$ cat src/rtl/term_project_pkg.sv
// Shared constants and FSM state type for the operand-entry front end.
package term_project_pkg;

  localparam int IDX_A    = 0;
  localparam int IDX_B    = 1;
  localparam int IDX_C    = 2;
  localparam int IDX_D    = 3;
  localparam int NUM_BTNS = 4;
  localparam int ELEMS    = 8;
  localparam int BYTE_W   = 8;

  typedef enum logic [1:0] {
    ENTER_A = 2'd0,
    ENTER_B = 2'd1,
    DONE    = 2'd2
  } entry_state_e;

endpackage

$ cat src/rtl/vector_entry_ctrl_if.sv
// Button input and vector/entry-state outputs bundled between the entry stage and its consumer.
interface vector_entry_ctrl_if #(
  parameter int ELEMS = 8
);
  logic [7:0]               btn_sw;
  logic [ELEMS*8-1:0]       vec_a;
  logic [ELEMS*8-1:0]       vec_b;
  logic                     vec_valid;
  logic                     done_pulse;
  logic                     wr_strobe;
  logic [7:0]               entry_byte;
  logic [3:0]               bit_cnt;
  logic [$clog2(ELEMS)-1:0] elem_idx;
  logic                     vec_sel;

  modport master (
    input  btn_sw,
    output vec_a, vec_b, vec_valid, done_pulse, wr_strobe,
    output entry_byte, bit_cnt, elem_idx, vec_sel
  );

  modport slave (
    output btn_sw,
    input  vec_a, vec_b, vec_valid, done_pulse, wr_strobe,
    input  entry_byte, bit_cnt, elem_idx, vec_sel
  );
endinterface

$ cat src/rtl/btn_conditioner.sv
// One active-low button: 2-FF synchronizer, consecutive-sample debouncer, registered press pulse.
module btn_conditioner #(
  parameter int DB_CYCLES = 2
) (
  input  logic clk,
  input  logic rst,
  input  logic btn_n,
  output logic press
);
  localparam int CW = (DB_CYCLES < 2) ? 1 : $clog2(DB_CYCLES + 1);

  logic          sync1_q, sync1_d;
  logic          sync2_q, sync2_d;
  logic          vld1_q, vld1_d;
  logic          vld2_q, vld2_d;
  logic          armed_q, armed_d;
  logic          level_q, level_d;
  logic          prev_q, prev_d;
  logic [CW-1:0] cnt_q, cnt_d;
  logic          press_q, press_d;

  always_comb begin
    sync1_d = btn_n;
    sync2_d = sync1_q;
    // vld marks when sync2 holds a real sample rather than its reset value
    vld1_d  = 1'b1;
    vld2_d  = vld1_q;
    // a button held through reset must be seen released before it can fire
    armed_d = armed_q | (vld2_q & sync2_q);
    level_d = level_q;
    cnt_d   = cnt_q;
    if (sync2_q == level_q) begin
      cnt_d = '0;
    end else if (int'(cnt_q) + 1 >= DB_CYCLES) begin
      level_d = ~level_q;
      cnt_d   = '0;
    end else begin
      cnt_d = cnt_q + 1'b1;
    end
    prev_d  = level_q;
    press_d = prev_q & ~level_q & armed_q;
  end

  always_ff @(posedge clk) begin
    if (rst) begin
      sync1_q <= 1'b1;
      sync2_q <= 1'b1;
      vld1_q  <= 1'b0;
      vld2_q  <= 1'b0;
      armed_q <= 1'b0;
      level_q <= 1'b1;
      prev_q  <= 1'b1;
      cnt_q   <= '0;
      press_q <= 1'b0;
    end else begin
      sync1_q <= sync1_d;
      sync2_q <= sync2_d;
      vld1_q  <= vld1_d;
      vld2_q  <= vld2_d;
      armed_q <= armed_d;
      level_q <= level_d;
      prev_q  <= prev_d;
      cnt_q   <= cnt_d;
      press_q <= press_d;
    end
  end

  assign press = press_q;

endmodule

$ cat src/rtl/vector_entry_ctrl.sv
// Assembles MSB-first button bits into bytes and fills vector A then vector B.
module vector_entry_ctrl
  import term_project_pkg::*;
#(
  parameter int DB_CYCLES = 2,
  parameter int ELEMS     = 8
) (
  input  logic                CLK,
  input  logic                RST,
  vector_entry_ctrl_if.master bus
);
  localparam int IW = $clog2(ELEMS);
  localparam int VW = ELEMS * BYTE_W;

  logic [NUM_BTNS-1:0] btn_ev;
  logic                unused_btn;

  assign unused_btn = ^bus.btn_sw[7:4];

  genvar gi;
  generate
    for (gi = 0; gi < NUM_BTNS; gi++) begin : g_btn
      btn_conditioner #(.DB_CYCLES(DB_CYCLES)) u_cond (
        .clk   (CLK),
        .rst   (RST),
        .btn_n (bus.btn_sw[gi]),
        .press (btn_ev[gi])
      );
    end
  endgenerate

  entry_state_e      state_q, state_d;
  logic [BYTE_W-1:0] entry_byte_q, entry_byte_d;
  logic [3:0]        bit_cnt_q, bit_cnt_d;
  logic [IW-1:0]     elem_idx_q, elem_idx_d;
  logic [VW-1:0]     vec_a_q, vec_a_d;
  logic [VW-1:0]     vec_b_q, vec_b_d;
  logic              wr_strobe_q, wr_strobe_d;
  logic              done_pulse_q, done_pulse_d;
  logic              vec_valid_q, vec_valid_d;
  logic              vec_sel_q, vec_sel_d;

  always_comb begin
    state_d      = state_q;
    entry_byte_d = entry_byte_q;
    bit_cnt_d    = bit_cnt_q;
    elem_idx_d   = elem_idx_q;
    vec_a_d      = vec_a_q;
    vec_b_d      = vec_b_q;
    wr_strobe_d  = 1'b0;
    done_pulse_d = 1'b0;

    // priority D > C > B > A; losers in the same cycle are dropped
    if (btn_ev[IDX_D]) begin
      state_d      = ENTER_A;
      entry_byte_d = '0;
      bit_cnt_d    = '0;
      elem_idx_d   = '0;
      vec_a_d      = '0;
      vec_b_d      = '0;
    end else if (btn_ev[IDX_C]) begin
      if (state_q != DONE) begin
        if (state_q == ENTER_A) begin
          vec_a_d[elem_idx_q*BYTE_W +: BYTE_W] = entry_byte_q;
        end else begin
          vec_b_d[elem_idx_q*BYTE_W +: BYTE_W] = entry_byte_q;
        end
        wr_strobe_d  = 1'b1;
        entry_byte_d = '0;
        bit_cnt_d    = '0;
        if (elem_idx_q == IW'(ELEMS - 1)) begin
          elem_idx_d = '0;
          if (state_q == ENTER_A) begin
            state_d = ENTER_B;
          end else begin
            state_d      = DONE;
            done_pulse_d = 1'b1;
          end
        end else begin
          elem_idx_d = elem_idx_q + 1'b1;
        end
      end
    end else if (btn_ev[IDX_B] || btn_ev[IDX_A]) begin
      if (state_q != DONE && bit_cnt_q < 4'(BYTE_W)) begin
        entry_byte_d = {entry_byte_q[BYTE_W-2:0], btn_ev[IDX_B]};
        bit_cnt_d    = bit_cnt_q + 1'b1;
      end
    end

    vec_valid_d = (state_d == DONE);
    vec_sel_d   = (state_d != ENTER_A);
  end

  always_ff @(posedge CLK) begin
    if (RST) begin
      state_q      <= ENTER_A;
      entry_byte_q <= '0;
      bit_cnt_q    <= '0;
      elem_idx_q   <= '0;
      vec_a_q      <= '0;
      vec_b_q      <= '0;
      wr_strobe_q  <= 1'b0;
      done_pulse_q <= 1'b0;
      vec_valid_q  <= 1'b0;
      vec_sel_q    <= 1'b0;
    end else begin
      state_q      <= state_d;
      entry_byte_q <= entry_byte_d;
      bit_cnt_q    <= bit_cnt_d;
      elem_idx_q   <= elem_idx_d;
      vec_a_q      <= vec_a_d;
      vec_b_q      <= vec_b_d;
      wr_strobe_q  <= wr_strobe_d;
      done_pulse_q <= done_pulse_d;
      vec_valid_q  <= vec_valid_d;
      vec_sel_q    <= vec_sel_d;
    end
  end

  assign bus.vec_a      = vec_a_q;
  assign bus.vec_b      = vec_b_q;
  assign bus.vec_valid  = vec_valid_q;
  assign bus.done_pulse = done_pulse_q;
  assign bus.wr_strobe  = wr_strobe_q;
  assign bus.entry_byte = entry_byte_q;
  assign bus.bit_cnt    = bit_cnt_q;
  assign bus.elem_idx   = elem_idx_q;
  assign bus.vec_sel    = vec_sel_q;

endmodule

$ cat src/flat_wrapper.sv
// flat-port wrapper written by rule: the top's interface ports become plain ports
module vector_entry_ctrl_flat import term_project_pkg::*;
#(
  parameter int DB_CYCLES = 2,
  parameter int ELEMS     = 8
)
  (CLK, RST, bus_btn_sw, bus_vec_a, bus_vec_b, bus_vec_valid, bus_done_pulse, bus_wr_strobe, bus_entry_byte, bus_bit_cnt, bus_elem_idx, bus_vec_sel);
  vector_entry_ctrl_if #(.ELEMS(ELEMS)) bus_i ();
  input  logic CLK;
  input  logic RST;
  input wire logic [$bits(bus_i.btn_sw)-1:0] bus_btn_sw;
  output wire logic [$bits(bus_i.vec_a)-1:0] bus_vec_a;
  output wire logic [$bits(bus_i.vec_b)-1:0] bus_vec_b;
  output wire logic [$bits(bus_i.vec_valid)-1:0] bus_vec_valid;
  output wire logic [$bits(bus_i.done_pulse)-1:0] bus_done_pulse;
  output wire logic [$bits(bus_i.wr_strobe)-1:0] bus_wr_strobe;
  output wire logic [$bits(bus_i.entry_byte)-1:0] bus_entry_byte;
  output wire logic [$bits(bus_i.bit_cnt)-1:0] bus_bit_cnt;
  output wire logic [$bits(bus_i.elem_idx)-1:0] bus_elem_idx;
  output wire logic [$bits(bus_i.vec_sel)-1:0] bus_vec_sel;
  assign bus_i.btn_sw = bus_btn_sw;
  assign bus_vec_a = bus_i.vec_a;
  assign bus_vec_b = bus_i.vec_b;
  assign bus_vec_valid = bus_i.vec_valid;
  assign bus_done_pulse = bus_i.done_pulse;
  assign bus_wr_strobe = bus_i.wr_strobe;
  assign bus_entry_byte = bus_i.entry_byte;
  assign bus_bit_cnt = bus_i.bit_cnt;
  assign bus_elem_idx = bus_i.elem_idx;
  assign bus_vec_sel = bus_i.vec_sel;
  vector_entry_ctrl #(.DB_CYCLES(DB_CYCLES), .ELEMS(ELEMS)) u_core (.CLK(CLK), .RST(RST), .bus(bus_i));
endmodule
$ cat config.mk
export PLATFORM = ihp-sg13g2
export DESIGN_NAME = vector_entry_ctrl_flat
export DESIGN_NICKNAME = d
export VERILOG_FILES = /design/src/rtl/term_project_pkg.sv /design/src/rtl/vector_entry_ctrl_if.sv /design/src/rtl/btn_conditioner.sv /design/src/rtl/vector_entry_ctrl.sv /design/src/flat_wrapper.sv
export SDC_FILE = /design/constraint.sdc
export NUM_CORES = 1
export LEC_CHECK = 0
export ABC_AREA = 1
export BUFFER_PORTS_ARGS = -buffer_cell sg13g2_buf_4
export CORE_MARGIN = 30
export CORE_UTILIZATION = 59
export CTS_CLUSTER_DIAMETER = 30
export DETAILED_ROUTE_END_ITERATION = 16
export GPL_TIMING_DRIVEN = 0
export PLACE_DENSITY = 0.92
export SLEW_MARGIN = 10
export SYNTH_ARGS = -nofsm -noshare
export SYNTH_HDL_FRONTEND = slang
export SYNTH_SLANG_ARGS = --single-unit
$ cat constraint.sdc
create_clock -name CLK -period 1.7 [get_ports CLK]
set_input_delay 0.255 -clock CLK [delete_from_list [all_inputs] [get_ports CLK]]
set_output_delay 0.255 -clock CLK [all_outputs]
set_load 0.005 [all_outputs]
==> impl_table.tex, run 1 <==
\begin{tabular}{lr}
\hline
Metric & Value \\
\hline
\multicolumn{2}{l}{\textbf{Critical path}} \\
\quad Critical path startpoint & u\_core.g\_btn[2].u\_cond.press \\
\quad Worst path cell trace & nand2\_1, buf\_4, inv\_1, nand2\_1, buf\_4, buf\_1, inv\_4, buf\_1, o21ai\_1, nand2\_1 \\
\quad Crit-path leading delay family & buffers and inverters \\
\quad Required time of the critical path & 1940 ps \\
\quad Register-to-Register Setup Slack & 290 ps \\
\quad Reg2reg end & u\_core.bus.vec\_sel \\
\quad Slowest cell delay on critical path & 200 ps \\
\quad Crit-path max FO & 8 \\
\quad Startpoint of the worst-slack reg-to-reg timing path & u\_core.g\_btn[2].u\_cond.press \\
\quad Crit path max-delay cell type & sg13g2\_dfrbpq\_1 \\
\quad Buffers and inverters on the worst path & 6 \\
\quad Kind of start point of the critical path & register \\
\quad Cell count of the worst reg-to-reg path & 10 \\
\quad Worst Setup End Kind & register \\
\quad Kind of critical path & register to register \\
\quad WP data arrival & 1660 ps \\
\quad Crit path top cell by count & sg13g2\_nand2\_1 \\
\multicolumn{2}{l}{\textbf{Floorplanning}} \\
\quad Core Box Area & 23,220 um2 \\
\quad Die Width & 214.2 um \\
\quad \# rows & 40 \\
\quad \# Taps & 0 \\
\quad Starting utilization of the core area & 60.44\% \\
\quad Overall die area & 45,900 um2 \\
\quad Number of top-level pins & 157 \\
\quad Height of the chip & 214.2 um \\
\multicolumn{2}{l}{\textbf{Placed design}} \\
\quad Global placer's final weighted congestion & 0.5504 \\
\quad Port Buf Inserts & 151 \\
\quad Detailed placement HPWL & 25,870 um \\
\multicolumn{2}{l}{\textbf{Power}} \\
\quad Clock network fraction of design power & 40.5\% \\
\quad Leak Pwr & 405.8 nW \\
\quad Part of the power in combinational logic & 2.4\% \\
\quad Cell internal pwr & 8.729 mW \\
\quad Share of total power in sequential cells & 57.0\% \\
\quad Overall power after layout & 10.28 mW \\
\quad Share of total power consumed by net switching & 15.12\% \\
\quad Maximum vdd ir drop & 12.29 mV \\
\quad Power per Cell Area & 528.4 nW/um2 \\
\quad Switching Power & 1.555 mW \\
\multicolumn{2}{l}{\textbf{Final layout}} \\
\quad Fraction of final layout cells sized beyond drive strength 1 & 22.30\% \\
\quad Fillers & 791 \\
\quad Area delta synth->final & 38.68\% \\
\quad Number of nets in the finished design & 1,223 \\
\quad Antenna fix cells & 0 \\
\quad Flip-flop and latch area & 8965 um2 \\
\quad Multi-input logic area & 4287 um2 \\
\multicolumn{2}{l}{\textbf{Clock tree}} \\
\quad CTS Buf Count & 49 \\
\quad Number of buffers on the longest clock path & 3 \\
\quad Total clock sinks & 183 \\
\quad Clock tree from TritonCTS & built \\
\quad Root buffer cell & sg13g2\_buf\_8 \\
\quad Cts-stage hold buffer count & 0 \\
\quad CTS HTree Levels & 5 \\
\quad Post-CTS setup-driven buffer insertion count & 0 \\
\quad Clk pin slew, worst setup/hold paths & 30 ps \\
\quad Post-cts resize count & 0 \\
\quad Latest clock arrival within the worst-skew pair & 370 ps \\
\multicolumn{2}{l}{\textbf{Yosys}} \\
\quad Proportion of synthesized chip area in sequential cells & 63.87\% \\
\quad Number of distinct library cells after synthesis & 24 \\
\quad Number of warnings reported in the yosys synthesis log & 1 \\
\quad Simple-gate portion of the synthesized area & 24.12\% \\
\quad Syn avg cell area & 18.02 um2 \\
\quad Area contributors post-synth & sg13g2\_dfrbpq\_1, sg13g2\_nor2\_1, sg13g2\_nor3\_1 \\
\quad Top cell type's share of synthesized area & 63.87\% \\
\quad Largest area contributor in the synthesized netlist & sg13g2\_dfrbpq\_1 \\
\quad Synthesized instance count & 779 \\
\quad Combinational family with the most area after synthesis & simple AND/OR/NAND/NOR gates \\
\quad Xor/xnor share of the synthesized area & 0.4137\% \\
\quad Multiplexer area fraction after synthesis & 0\% \\
\quad Syn Std Cell Area & 14,040 um2 \\
\quad Post-synthesis sequential element count & 183 \\
\quad Complex-gate fraction of the synthesized area & 6.011\% \\
\multicolumn{2}{l}{\textbf{Drt}} \\
\quad Wire length after detailed routing & 34,580 um \\
\quad Number of iterations in the first detailed-routing pass & 4 \\
\quad Post-detailed-route count of antenna-violating nets & 0 \\
\quad Metal3 layer wire length in the routed design & 14,910 um \\
\quad Post-route Metal2 wirelength & 18,430 um \\
\quad Number of design rule violations left after detail routing & 0 \\
\quad Number of DRC markers in iteration 0 & 455 \\
\quad Number of vias per cell & 5.448 \\
\quad Metal4 WL post-DR & 1226 um \\
\quad Total number of vias & 6,647 \\
\quad Routed wire per std cell & 28.34 um \\
\quad Top metal layer carrying routed signals & Metal5 \\
\multicolumn{2}{l}{\textbf{Timing}} \\
\quad Setup-failing EPs final & 0 \\
\quad Maximum clock rate & 0.7084 GHz \\
\quad Final Max Tran Viols & 0 \\
\quad Total negative setup slack & 0 ps \\
\quad Setup repair after global routing missed its margin & false \\
\quad Final setup skew & 5.759 ps \\
\quad Transition time at the pin with the least slew margin & 331.3 ps \\
\quad Hold Slack & 46.24 ps \\
\quad Number of max-fanout violations in the final report & 1 \\
\quad Final Hold Viols & 0 \\
\quad Worst relative slew slack & 86.79\% \\
\quad Fin crit share & 83.03\% \\
\quad Clock period minus worst slack & 1412 ps \\
\multicolumn{2}{l}{\textbf{Status}} \\
\quad Violations in the final reports & fanout limit \\
\quad Result of the run & finished, violations left \\
\multicolumn{2}{l}{\textbf{Worst hold path}} \\
\quad Hold WC Path Type & input port to register \\
\quad Hold path startpoint & bus\_btn\_sw[2] \\
\quad Worst min-delay path endpoint & u\_core.g\_btn[2].u\_cond.sync1\_q \\
\quad Hold depth & 2 \\
\multicolumn{2}{l}{\textbf{Global route}} \\
\quad Overflow after GRT & 0 \\
\quad Pin count of the biggest net entering global routing & 17 \\
\quad Gr usage total & 9.936\% \\
\quad Wire length of the first global-routing pass & 51,100 um \\
\quad Number of antenna violations at the first check in global routing & 0 \\
\quad Number of global-route vias before repair & 6,734 \\
\multicolumn{2}{l}{\textbf{Flow run}} \\
\quad Max capacitance violation total & 0 \\
\hline
\end{tabular}
[worst register-to-register path, stage by stage, from the launching register on]
cell,delay (ps)
sg13g2_dfrbpq_1,200
sg13g2_nand2_1,60
sg13g2_buf_4,130
sg13g2_inv_1,110
sg13g2_nand2_1,70
sg13g2_buf_4,100
sg13g2_buf_1,180
sg13g2_inv_4,50
sg13g2_buf_1,150
sg13g2_o21ai_1,170
sg13g2_nand2_1,80
[metal layers]
metal / track usage, % / vias up
Metal1: - / 3390
Metal5: 0 / -
Metal4: 0.1341 / 4
Metal2: 25.56 / 3027
Metal3: 15.16 / 226
[Yosys cell counts]
master,count
sg13g2_nor2_1,205
sg13g2_dfrbpq_1,183
sg13g2_nor3_1,83
sg13g2_a21oi_1,54
sg13g2_inv_1,40
sg13g2_o21ai_1,39
sg13g2_buf_1,32
sg13g2_nand2_1,31
sg13g2_nor3_2,25
sg13g2_nand3_1,13
sg13g2_nor2_2,10
sg13g2_buf_2,9
sg13g2_inv_4,9
sg13g2_nand2b_1,9
sg13g2_nand4_1,8
sg13g2_nand2_2,7
sg13g2_inv_2,6
sg13g2_buf_4,5
sg13g2_xnor2_1,4
sg13g2_nor2b_1,3
sg13g2_buf_8,1
sg13g2_nand3b_1,1
sg13g2_tiehi,1
sg13g2_tielo,1
[state kept, by name (all words and copies together) (netlist names), 8 cells and up]
| signal | cells |
|---|---|
| u_core.g_btn.u_cond.cnt_q | 8 |
| u_core.bus.vec_b | 64 |
| u_core.bus.vec_a | 64 |
| u_core.bus.entry_byte | 8 |
[cell families (layout without fill, tap and decap cells)]
group | count (synthesis) | count (layout)
buffers and inverters | 102 | 358
other | 2 | 187
DFF | 183 | 183
AOI/OAI and AO/OA | 93 | 93
and+or+nand+nor | 395 | 395
xor gates and xnor gates | 4 | 4
[cell type report]
cell class                      instances  share of cell area (%)
Buffer                                 47                   2.107
Clock buffer                           49                   7.727
Inverter                               55                   1.846
Tie cell                              187                   6.972
Sequential cell                       183                   46.06
Multi-Input combinational cell        492                   22.03
Clock inverter                          9                  0.2517
Timing Repair Buffer                  198                   13.01
[power groups by stage]
stage | Combinational (mW) | Sequential [mW] | Clock, mW
floorplan | 0.162 | 5.91 | 0
global placement | 0.214 | 5.91 | 0
detailed placement | 0.233 | 5.91 | 0
CTS | 0.237 | 5.86 | 4.19
global route | 0.278 | 5.86 | 4.38
finish | 0.252 | 5.86 | 4.17
[cells in the final DEF, fill, tap and decap left out]
master,instances
sg13g2_nand2_1,31
sg13g2_tiehi,183
sg13g2_nor3_1,83
sg13g2_nand4_1,8
sg13g2_buf_1,79
sg13g2_a21oi_1,54
sg13g2_nor3_2,25
sg13g2_dfrbpq_1,183
sg13g2_xnor2_1,4
sg13g2_o21ai_1,39
sg13g2_buf_16,16
sg13g2_nand3b_1,1
sg13g2_nor2_1,205
sg13g2_nand2_2,7
sg13g2_buf_8,34
sg13g2_inv_4,9
sg13g2_nor2_2,10
sg13g2_inv_1,49
sg13g2_inv_2,6
sg13g2_nand2b_1,9
sg13g2_nor2b_1,3
sg13g2_buf_4,156
sg13g2_buf_2,9
sg13g2_tielo,4
sg13g2_nand3_1,13
[worst max path at each step]
stage | to | slack [ps] | cells after the start
6_report | u_core.bus.vec_sel | 290 | 10
4_1_cts | u_core.bus.vec_sel | 290 | 10
3_5_place_dp | u_core.bus.vec_a[22] | 130 | 9
3_3_place_gp | u_core.bus.vec_a[28] | 460 | 7
5_1_grt | u_core.bus.vec_sel | 190 | 10
2_1_floorplan | u_core.bus.vec_a[10] | 660 | 7
[metrics by stage]
step                      std cells  area, um2  utilization (%)  worst slack, ps
after floorplan                 964      15380                -            659.9
after global placement         1115      17570            75.66            460.6
after detailed placement       1162      17910            77.13            130.3
after CTS                      1220      19460            83.81            289.2
after global routing           1220      19460            83.81            193.9
final                          1220      19460            83.81            288.4
Note: power is estimated with default switching activity, not from simulation.
==> inputs of run 2 (changes only) <==
--- a/config.mk
+++ b/config.mk
@@ -8,11 +8,11 @@
 export ABC_AREA = 1
 export BUFFER_PORTS_ARGS = -buffer_cell sg13g2_buf_4
 export CORE_MARGIN = 30
-export CORE_UTILIZATION = 59
+export CORE_UTILIZATION = 50
 export CTS_CLUSTER_DIAMETER = 30
 export DETAILED_ROUTE_END_ITERATION = 16
 export GPL_TIMING_DRIVEN = 0
-export PLACE_DENSITY = 0.92
+export PLACE_DENSITY = 0.83
 export SLEW_MARGIN = 10
 export SYNTH_ARGS = -nofsm -noshare
 export SYNTH_HDL_FRONTEND = slang
==> constraint.sdc (replaced) <==
create_clock -name CLK -period 1.25 [get_ports CLK]
set_input_delay 0.1875 -clock CLK [delete_from_list [all_inputs] [get_ports CLK]]
set_output_delay 0.1875 -clock CLK [all_outputs]
set_load 0.005 [all_outputs]
==> run 2 against run 1 <==
Net effect:
- the run still ends with fanout limit unresolved
- critical endpoint is now u_core.bus.vec_b[38]
- clock skew is essentially flat
- flip-flop and latch count is the same
- largest cell class unchanged
- sequential power grew 36%
- maximum frequency grew 19%
- worst setup slack lost 230 ps
- sequential share of layout area shrank 0.50 points
- design area grew 1.1%
- wire length shrank 3.4%
- hold slack lost 0.57 ps
- core utilization shrank 13 points
- final cell count grew 0.90%
- largest power group unchanged
==> impl_table.tex, run 2 (synthesis gave the netlist of run 1 again) <==
\begin{tabular}{lr}
\hline
Metric & Value \\
\hline
\multicolumn{2}{l}{\textbf{Status}} \\
\quad Result of the run & finished, violations left \\
\quad Violations in the final reports & fanout limit \\
\multicolumn{2}{l}{\textbf{Power}} \\
\quad Overall power after layout & 13.98 mW (+36\%) \\
\quad Power per Cell Area & 710.0 nW/um2 (+34\%) \\
\quad Leak Pwr & 662.8 nW (+63\%) \\
\quad Maximum vdd ir drop & 13.12 mV (+6.8\%) \\
\multicolumn{2}{l}{\textbf{Drt}} \\
\quad Total number of vias & 6,490 (-2.4\%) \\
\quad Top metal layer carrying routed signals & Metal5 \\
\quad Post-detailed-route count of antenna-violating nets & 0 (unchanged) \\
\quad Number of design rule violations left after detail routing & 0 (unchanged) \\
\quad Wire length after detailed routing & 33,410 um (-3.4\%) \\
\quad Number of DRC markers in iteration 0 & 295 (-35\%) \\
\quad Number of iterations in the first detailed-routing pass & 4 (unchanged) \\
\quad Number of vias per cell & 5.272 (-3.2\%) \\
\quad Post-route Metal2 wirelength & 16,970 um (-7.9\%) \\
\quad Metal3 layer wire length in the routed design & 15,380 um (+3.1\%) \\
\quad Metal4 WL post-DR & 1016 um (-17\%) \\
\quad Routed wire per std cell & 27.14 um (-4.3\%) \\
\multicolumn{2}{l}{\textbf{Clock tree}} \\
\quad Clk pin slew, worst setup/hold paths & 30 ps (about the same) \\
\quad Root buffer cell & sg13g2\_buf\_8 \\
\quad Clock tree from TritonCTS & built \\
\quad CTS HTree Levels & 5 (unchanged) \\
\quad Latest clock arrival within the worst-skew pair & 370 ps (about the same) \\
\quad CTS Buf Count & 49 (unchanged) \\
\quad Number of buffers on the longest clock path & 3 (unchanged) \\
\quad Total clock sinks & 183 (unchanged) \\
\multicolumn{2}{l}{\textbf{Timing}} \\
\quad Final Hold Viols & 0 (unchanged) \\
\quad Total negative setup slack & 0 ps (unchanged) \\
\quad Maximum clock rate & 0.8424 GHz (+19\%) \\
\quad Worst relative slew slack & 88.57\% (+1.8 points) \\
\quad Final Max Tran Viols & 0 (unchanged) \\
\quad Setup-failing EPs final & 0 (unchanged) \\
\quad Final setup skew & 5.272 ps (-0.4871 ps) \\
\quad Fin crit share & 94.97\% (+12 points) \\
\quad Number of max-fanout violations in the final report & 1 (unchanged) \\
\quad Clock period minus worst slack & 1187 ps (-224.5 ps) \\
\quad Transition time at the pin with the least slew margin & 286.5 ps (-44.77 ps) \\
\multicolumn{2}{l}{\textbf{Floorplanning}} \\
\quad Starting utilization of the core area & 50.52\% (-9.9 points) \\
\quad Die Width & 227.6 um (+6.2\%) \\
\quad Height of the chip & 227.6 um (+6.2\%) \\
\quad \# rows & 44 (+10\%) \\
\quad Number of top-level pins & 157 (unchanged) \\
\quad Core Box Area & 27,780 um2 (+20\%) \\
\quad \# Taps & 0 (unchanged) \\
\quad Overall die area & 51,780 um2 (+13\%) \\
\multicolumn{2}{l}{\textbf{Final layout}} \\
\quad Fillers & 1,220 (+54\%) \\
\quad Number of nets in the finished design & 1,234 (+0.90\%) \\
\quad Flip-flop and latch area & 8967 um2 (about the same) \\
\quad Area delta synth->final & 40.24\% \\
\quad Highest-count cells in the layout ignoring fill and taps & sg13g2\_nor2\_1, sg13g2\_tiehi, sg13g2\_dfrbpq\_1 \\
\quad Fraction of final layout cells sized beyond drive strength 1 & 24.70\% (+2.4 points) \\
\quad Multi-input logic area & 4309 um2 (+0.51\%) \\
\quad Antenna fix cells & 0 (unchanged) \\
\quad Most common library cell in the layout ignoring fill and taps & sg13g2\_nor2\_1 \\
\multicolumn{2}{l}{\textbf{Global route}} \\
\quad Overflow after GRT & 0 (unchanged) \\
\quad Gr usage total & 8.603\% (-1.3 points) \\
\quad Wire length of the first global-routing pass & 49,910 um (-2.3\%) \\
\quad Number of antenna violations at the first check in global routing & 0 (unchanged) \\
\quad Pin count of the biggest net entering global routing & 17 (unchanged) \\
\quad Number of global-route vias before repair & 6,723 (-0.16\%) \\
\multicolumn{2}{l}{\textbf{Critical path}} \\
\quad Kind of critical path & register to register \\
\quad Crit-path max FO & 8 (unchanged) \\
\quad Register-to-Register Setup Slack & 60 ps (-230 ps) \\
\quad Required time of the critical path & 1490 ps (-450 ps) \\
\quad WP data arrival & 1430 ps (-230 ps) \\
\quad Worst Setup End Kind & register \\
\quad Kind of start point of the critical path & register \\
\multicolumn{2}{l}{\textbf{Placed design}} \\
\quad Global placer's final weighted congestion & 0.5424 (-1.5\%) \\
\quad Detailed placement HPWL & 25,580 um (-1.1\%) \\
\quad Port Buf Inserts & 151 (unchanged) \\
\multicolumn{2}{l}{\textbf{Flow run}} \\
\quad Max capacitance violation total & 0 (unchanged) \\
\multicolumn{2}{l}{\textbf{Worst hold path}} \\
\quad Hold WC Path Type & input port to register \\
\hline
\end{tabular}
run 2: cell count changes in the layout (fill, tap and decap cells not counted), sizes merged:
cell / delta
buf: +7
dlygate4sd3: +4
run 2: repair_timing:
item                                   4_1_cts  5_1_grt
endpoints found under the hold margin        4        0
gates resized for setup                     10       26
setup endpoints to repair                   56       91
pin swaps                                    4        3
setup buffers                                6        1
gates cloned                                 0        0
hold buffers                                 4        0
run 2: worst paths after layout:
check                           startpoint                              to  cells past startpoint
min reg2reg  u_core.g_btn[0].u_cond.vld1_q   u_core.g_btn[0].u_cond.vld2_q                      1
min                                    RST  u_core.g_btn[2].u_cond.level_q                      3
max                 u_core.bus.elem_idx[0]            u_core.bus.vec_b[38]                      8
max reg2reg         u_core.bus.elem_idx[0]            u_core.bus.vec_b[38]                      8
run 2: layer usage:
layer | GRT usage (%) | vias up
Metal5 | 0 | -
Metal3 | 14.13 | 162
Metal4 | 0.07636 | 4
Metal1 | - | 3383
Metal2 | 20.90 | 2941
run 2: layout make-up:
class | count | share of cell area, %
flip-flops and latches | 183 | 45.55
tie cells | 187 | 6.895
clock inverters | 9 | 0.2489
multi-input cells | 492 | 21.89
repair buffers | 209 | 13.77
inverters | 55 | 1.843
plain buffers | 47 | 2.157
clock buffers | 49 | 7.641
run 2: power breakdown:
group,internal (mW),switching [mW]
sequential,7.95,0.0209
clock,3.82,1.84
combinational,0.116,0.232
total,11.9,2.09
run 2: critical path, cell delays in order (launching register included):
cell             delay (ps)
sg13g2_dfrbpq_1         190
sg13g2_buf_8             90
sg13g2_nor2_2            90
sg13g2_nand2_2          100
sg13g2_nor2_2           160
sg13g2_buf_2            140
sg13g2_buf_2            140
sg13g2_o21ai_1           80
sg13g2_a21oi_1           70
run 2: stage by stage:
step	instances	setup slack, ps	hold WS (ps)	area [um2]	utilization, %
global route	1231	-11.21	40.61	19680	70.85
global placement	1115	56.27	248.4	17570	63.24
detailed placement	1162	-234.0	249.7	17910	64.47
CTS	1230	1.979	30.48	19600	70.55
floorplan	964	277.4	243.4	15380	-
finish	1231	62.93	45.67	19680	70.85
==> inputs of run 3 (changes only) <==
--- a/config.mk
+++ b/config.mk
@@ -7,12 +7,14 @@
 export LEC_CHECK = 0
 export ABC_AREA = 1
 export BUFFER_PORTS_ARGS = -buffer_cell sg13g2_buf_4
+export CAP_MARGIN = 5
 export CORE_MARGIN = 30
 export CORE_UTILIZATION = 50
 export CTS_CLUSTER_DIAMETER = 30
 export DETAILED_ROUTE_END_ITERATION = 16
 export GPL_TIMING_DRIVEN = 0
 export PLACE_DENSITY = 0.83
+export RECOVER_POWER = 25
 export SLEW_MARGIN = 10
 export SYNTH_ARGS = -nofsm -noshare
 export SYNTH_HDL_FRONTEND = slang
==> run 3 against run 2 <==
Net effect:
- the flow still finishes with violations (fanout limit)
- critical path depth did not move
- register-to-register slack hardly changed
- worst setup slack gained 0.95 ps
- clock power hardly changed
- total power is essentially flat
- final cell count is the same
- first-iteration DRC count increased by 3.7%
- die area unchanged
- sequential share of layout area increased by 0.31 points
==> impl_table.tex, run 3 (synthesis gave the netlist of run 1 again) <==
\begin{tabular}{lr}
\hline
Metric & Value \\
\hline
\multicolumn{2}{l}{\textbf{Global route}} \\
\quad GR peak layer & Metal2 \\
\quad Pin count of the biggest net entering global routing & 17 (unchanged) \\
\quad Wire length of the first global-routing pass & 49,910 um (unchanged) \\
\quad Gr usage total & 8.603\% (unchanged) \\
\quad Routing usage on Metal2 & 20.90\% (unchanged) \\
\quad Number of global-route vias before repair & 6,723 (unchanged) \\
\quad GR Metal4 Demand/Resource & 0.07636\% (unchanged) \\
\quad Number of antenna violations at the first check in global routing & 0 (unchanged) \\
\quad Grt Metal3 use & 14.13\% (unchanged) \\
\quad Overflow after GRT & 0 (unchanged) \\
\multicolumn{2}{l}{\textbf{Drt}} \\
\quad Wire length after detailed routing & 33,470 um (+0.19\%) \\
\quad Number of design rule violations left after detail routing & 0 (unchanged) \\
\quad Number of DRC markers in iteration 0 & 306 (+3.7\%) \\
\quad Metal4 WL post-DR & 1010 um (-0.59\%) \\
\quad Post-detailed-route count of antenna-violating nets & 0 (unchanged) \\
\quad Routed wire per std cell & 27.19 um (+0.19\%) \\
\quad Metal3 layer wire length in the routed design & 15,410 um (+0.20\%) \\
\quad Number of iterations in the first detailed-routing pass & 5 (+1) \\
\quad Total number of vias & 6,503 (+0.20\%) \\
\quad Number of vias per cell & 5.283 (+0.20\%) \\
\quad Post-route Metal2 wirelength & 17,040 um (+0.41\%) \\
\multicolumn{2}{l}{\textbf{Clock tree}} \\
\quad CTS Buf Count & 49 (unchanged) \\
\quad Clock tree from TritonCTS & built \\
\quad Clk pin slew, worst setup/hold paths & 30 ps (about the same) \\
\quad CTS HTree Levels & 5 (unchanged) \\
\quad Latest clock arrival within the worst-skew pair & 370 ps (about the same) \\
\quad Number of buffers on the longest clock path & 3 (unchanged) \\
\quad Root buffer cell & sg13g2\_buf\_8 \\
\quad Total clock sinks & 183 (unchanged) \\
\multicolumn{2}{l}{\textbf{Critical path}} \\
\quad Kind of start point of the critical path & register \\
\quad Kind of critical path & register to register \\
\quad Startpoint of the worst-slack reg-to-reg timing path & u\_core.bus.elem\_idx[0] \\
\quad Worst Setup End Kind & register \\
\quad Crit-path max FO & 8 (unchanged) \\
\quad WP data arrival & 1430 ps (about the same) \\
\quad Critical path startpoint & u\_core.bus.elem\_idx[0] \\
\quad Required time of the critical path & 1490 ps (about the same) \\
\multicolumn{2}{l}{\textbf{Final layout}} \\
\quad Number of nets in the finished design & 1,234 (unchanged) \\
\quad Highest-count cells in the layout ignoring fill and taps & sg13g2\_nor2\_1, sg13g2\_tiehi, sg13g2\_dfrbpq\_1 \\
\quad Area delta synth->final & 39.30\% \\
\quad Fillers & 1,235 (+1.2\%) \\
\quad Cell Count, Final, Fillers Out & 1,231 (unchanged) \\
\quad Most common library cell in the layout ignoring fill and taps & sg13g2\_nor2\_1 \\
\quad Antenna fix cells & 0 (unchanged) \\
\quad Fraction of final layout cells sized beyond drive strength 1 & 20.55\% (-4.1 points) \\
\quad Share of the core filled with cells in the final layout & 70.38\% (-0.48 points) \\
\multicolumn{2}{l}{\textbf{Timing}} \\
\quad Maximum clock rate & 0.8431 GHz (about the same) \\
\quad Number of max-fanout violations in the final report & 1 (unchanged) \\
\quad Final Hold Viols & 0 (unchanged) \\
\quad Transition time at the pin with the least slew margin & 285.3 ps (-1.188 ps) \\
\quad Clock period minus worst slack & 1186 ps (-0.9546 ps) \\
\quad Hold Slack & 83.79 ps (+38.12 ps) \\
\quad Final Max Tran Viols & 0 (unchanged) \\
\quad Setup-failing EPs final & 0 (unchanged) \\
\quad Total negative setup slack & 0 ps (unchanged) \\
\quad Fin crit share & 94.89\% (about the same) \\
\quad Worst relative slew slack & 88.62\% (about the same) \\
\quad Final setup skew & 4.847 ps (-0.4250 ps) \\
\multicolumn{2}{l}{\textbf{Worst hold path}} \\
\quad Hold path startpoint & RST \\
\quad Hold WC Path Type & input port to register \\
\multicolumn{2}{l}{\textbf{Placed design}} \\
\quad Cell total after placement & 1,162 (unchanged) \\
\quad Detailed placement HPWL & 25,580 um (unchanged) \\
\quad Port Buf Inserts & 151 (unchanged) \\
\quad Global placer's final weighted congestion & 0.5424 (unchanged) \\
\multicolumn{2}{l}{\textbf{Power}} \\
\quad Overall power after layout & 13.97 mW (about the same) \\
\quad Maximum vdd ir drop & 14.79 mV (+13\%) \\
\quad Leak Pwr & 659.9 nW (-0.44\%) \\
\quad Power per Cell Area & 714.8 nW/um2 (+0.67\%) \\
\multicolumn{2}{l}{\textbf{Status}} \\
\quad Result of the run & finished, violations left \\
\quad Violations in the final reports & fanout limit \\
\multicolumn{2}{l}{\textbf{Floorplanning}} \\
\quad Overall die area & 51,780 um2 (unchanged) \\
\quad Die Width & 227.6 um (unchanged) \\
\quad Height of the chip & 227.6 um (unchanged) \\
\quad \# Taps & 0 (unchanged) \\
\quad Number of top-level pins & 157 (unchanged) \\
\quad Starting utilization of the core area & 50.52\% (unchanged) \\
\quad Core Box Area & 27,780 um2 (unchanged) \\
\quad \# rows & 44 (unchanged) \\
\multicolumn{2}{l}{\textbf{Flow run}} \\
\quad Max capacitance violation total & 0 (unchanged) \\
\hline
\end{tabular}
[run 3: worst max-delay path, cell delays in order, from the launching register on]
cell	delay, ps
sg13g2_dfrbpq_1	190
sg13g2_buf_8	90
sg13g2_nor2_2	90
sg13g2_nand2_2	100
sg13g2_nor2_2	160
sg13g2_buf_2	140
sg13g2_buf_2	140
sg13g2_o21ai_1	80
sg13g2_a21oi_1	70
[run 3: where the power goes]
group / switching (mW) / total, mW / internal [mW]
Clock: 1.83 / 5.65 / 3.82
Sequential: 0.0209 / 7.97 / 7.95
Combinational: 0.235 / 0.350 / 0.115
[run 3: repair_timing]
action / CTS / global route
resized for setup: 10 / 26
setup buffers: 6 / 1
endpoints found under the setup margin: 56 / 91
hold buffers: 4 / 0
endpoints found under the hold margin: 4 / 0
pin swaps: 4 / 3
gates cloned: 0 / 0
[run 3: metal layers]
layer | part of all wire [%] | vias to the layer above
Metal2 | 51 | 2965
Metal4 | 3.0 | 2
Metal5 | 0.048 | -
Metal3 | 46 | 152
Metal1 | - | 3384
[run 3: final cells by class]
type	instances	area [um2]	area share [%]
clock buffers	49	1504	7.693
plain buffers	47	422.8	2.162
flip-flops and latches	183	8967	45.86
repair buffers	209	2580	13.20
tie cells	187	1357	6.941
multi-input cells	492	4309	22.04
clock inverters	9	48.99	0.2506
inverters	55	362.9	1.856
[run 3: stage by stage]
step                cell area, um2  setup slack [ps]
global route                 19550            -11.21
detailed placement           17910            -234.0
finish                       19550             63.88
CTS                          19600             1.979
floorplan                    15380             277.4
global placement             17570             56.27
[run 3: final timing paths]
kind                                     to  slack, ps  cells after the start
max                    u_core.bus.vec_b[38]         60                      8
min          u_core.g_btn[2].u_cond.level_q         80                      3
max reg2reg            u_core.bus.vec_b[38]         60                      8
min reg2reg   u_core.g_btn[0].u_cond.vld2_q        260                      1
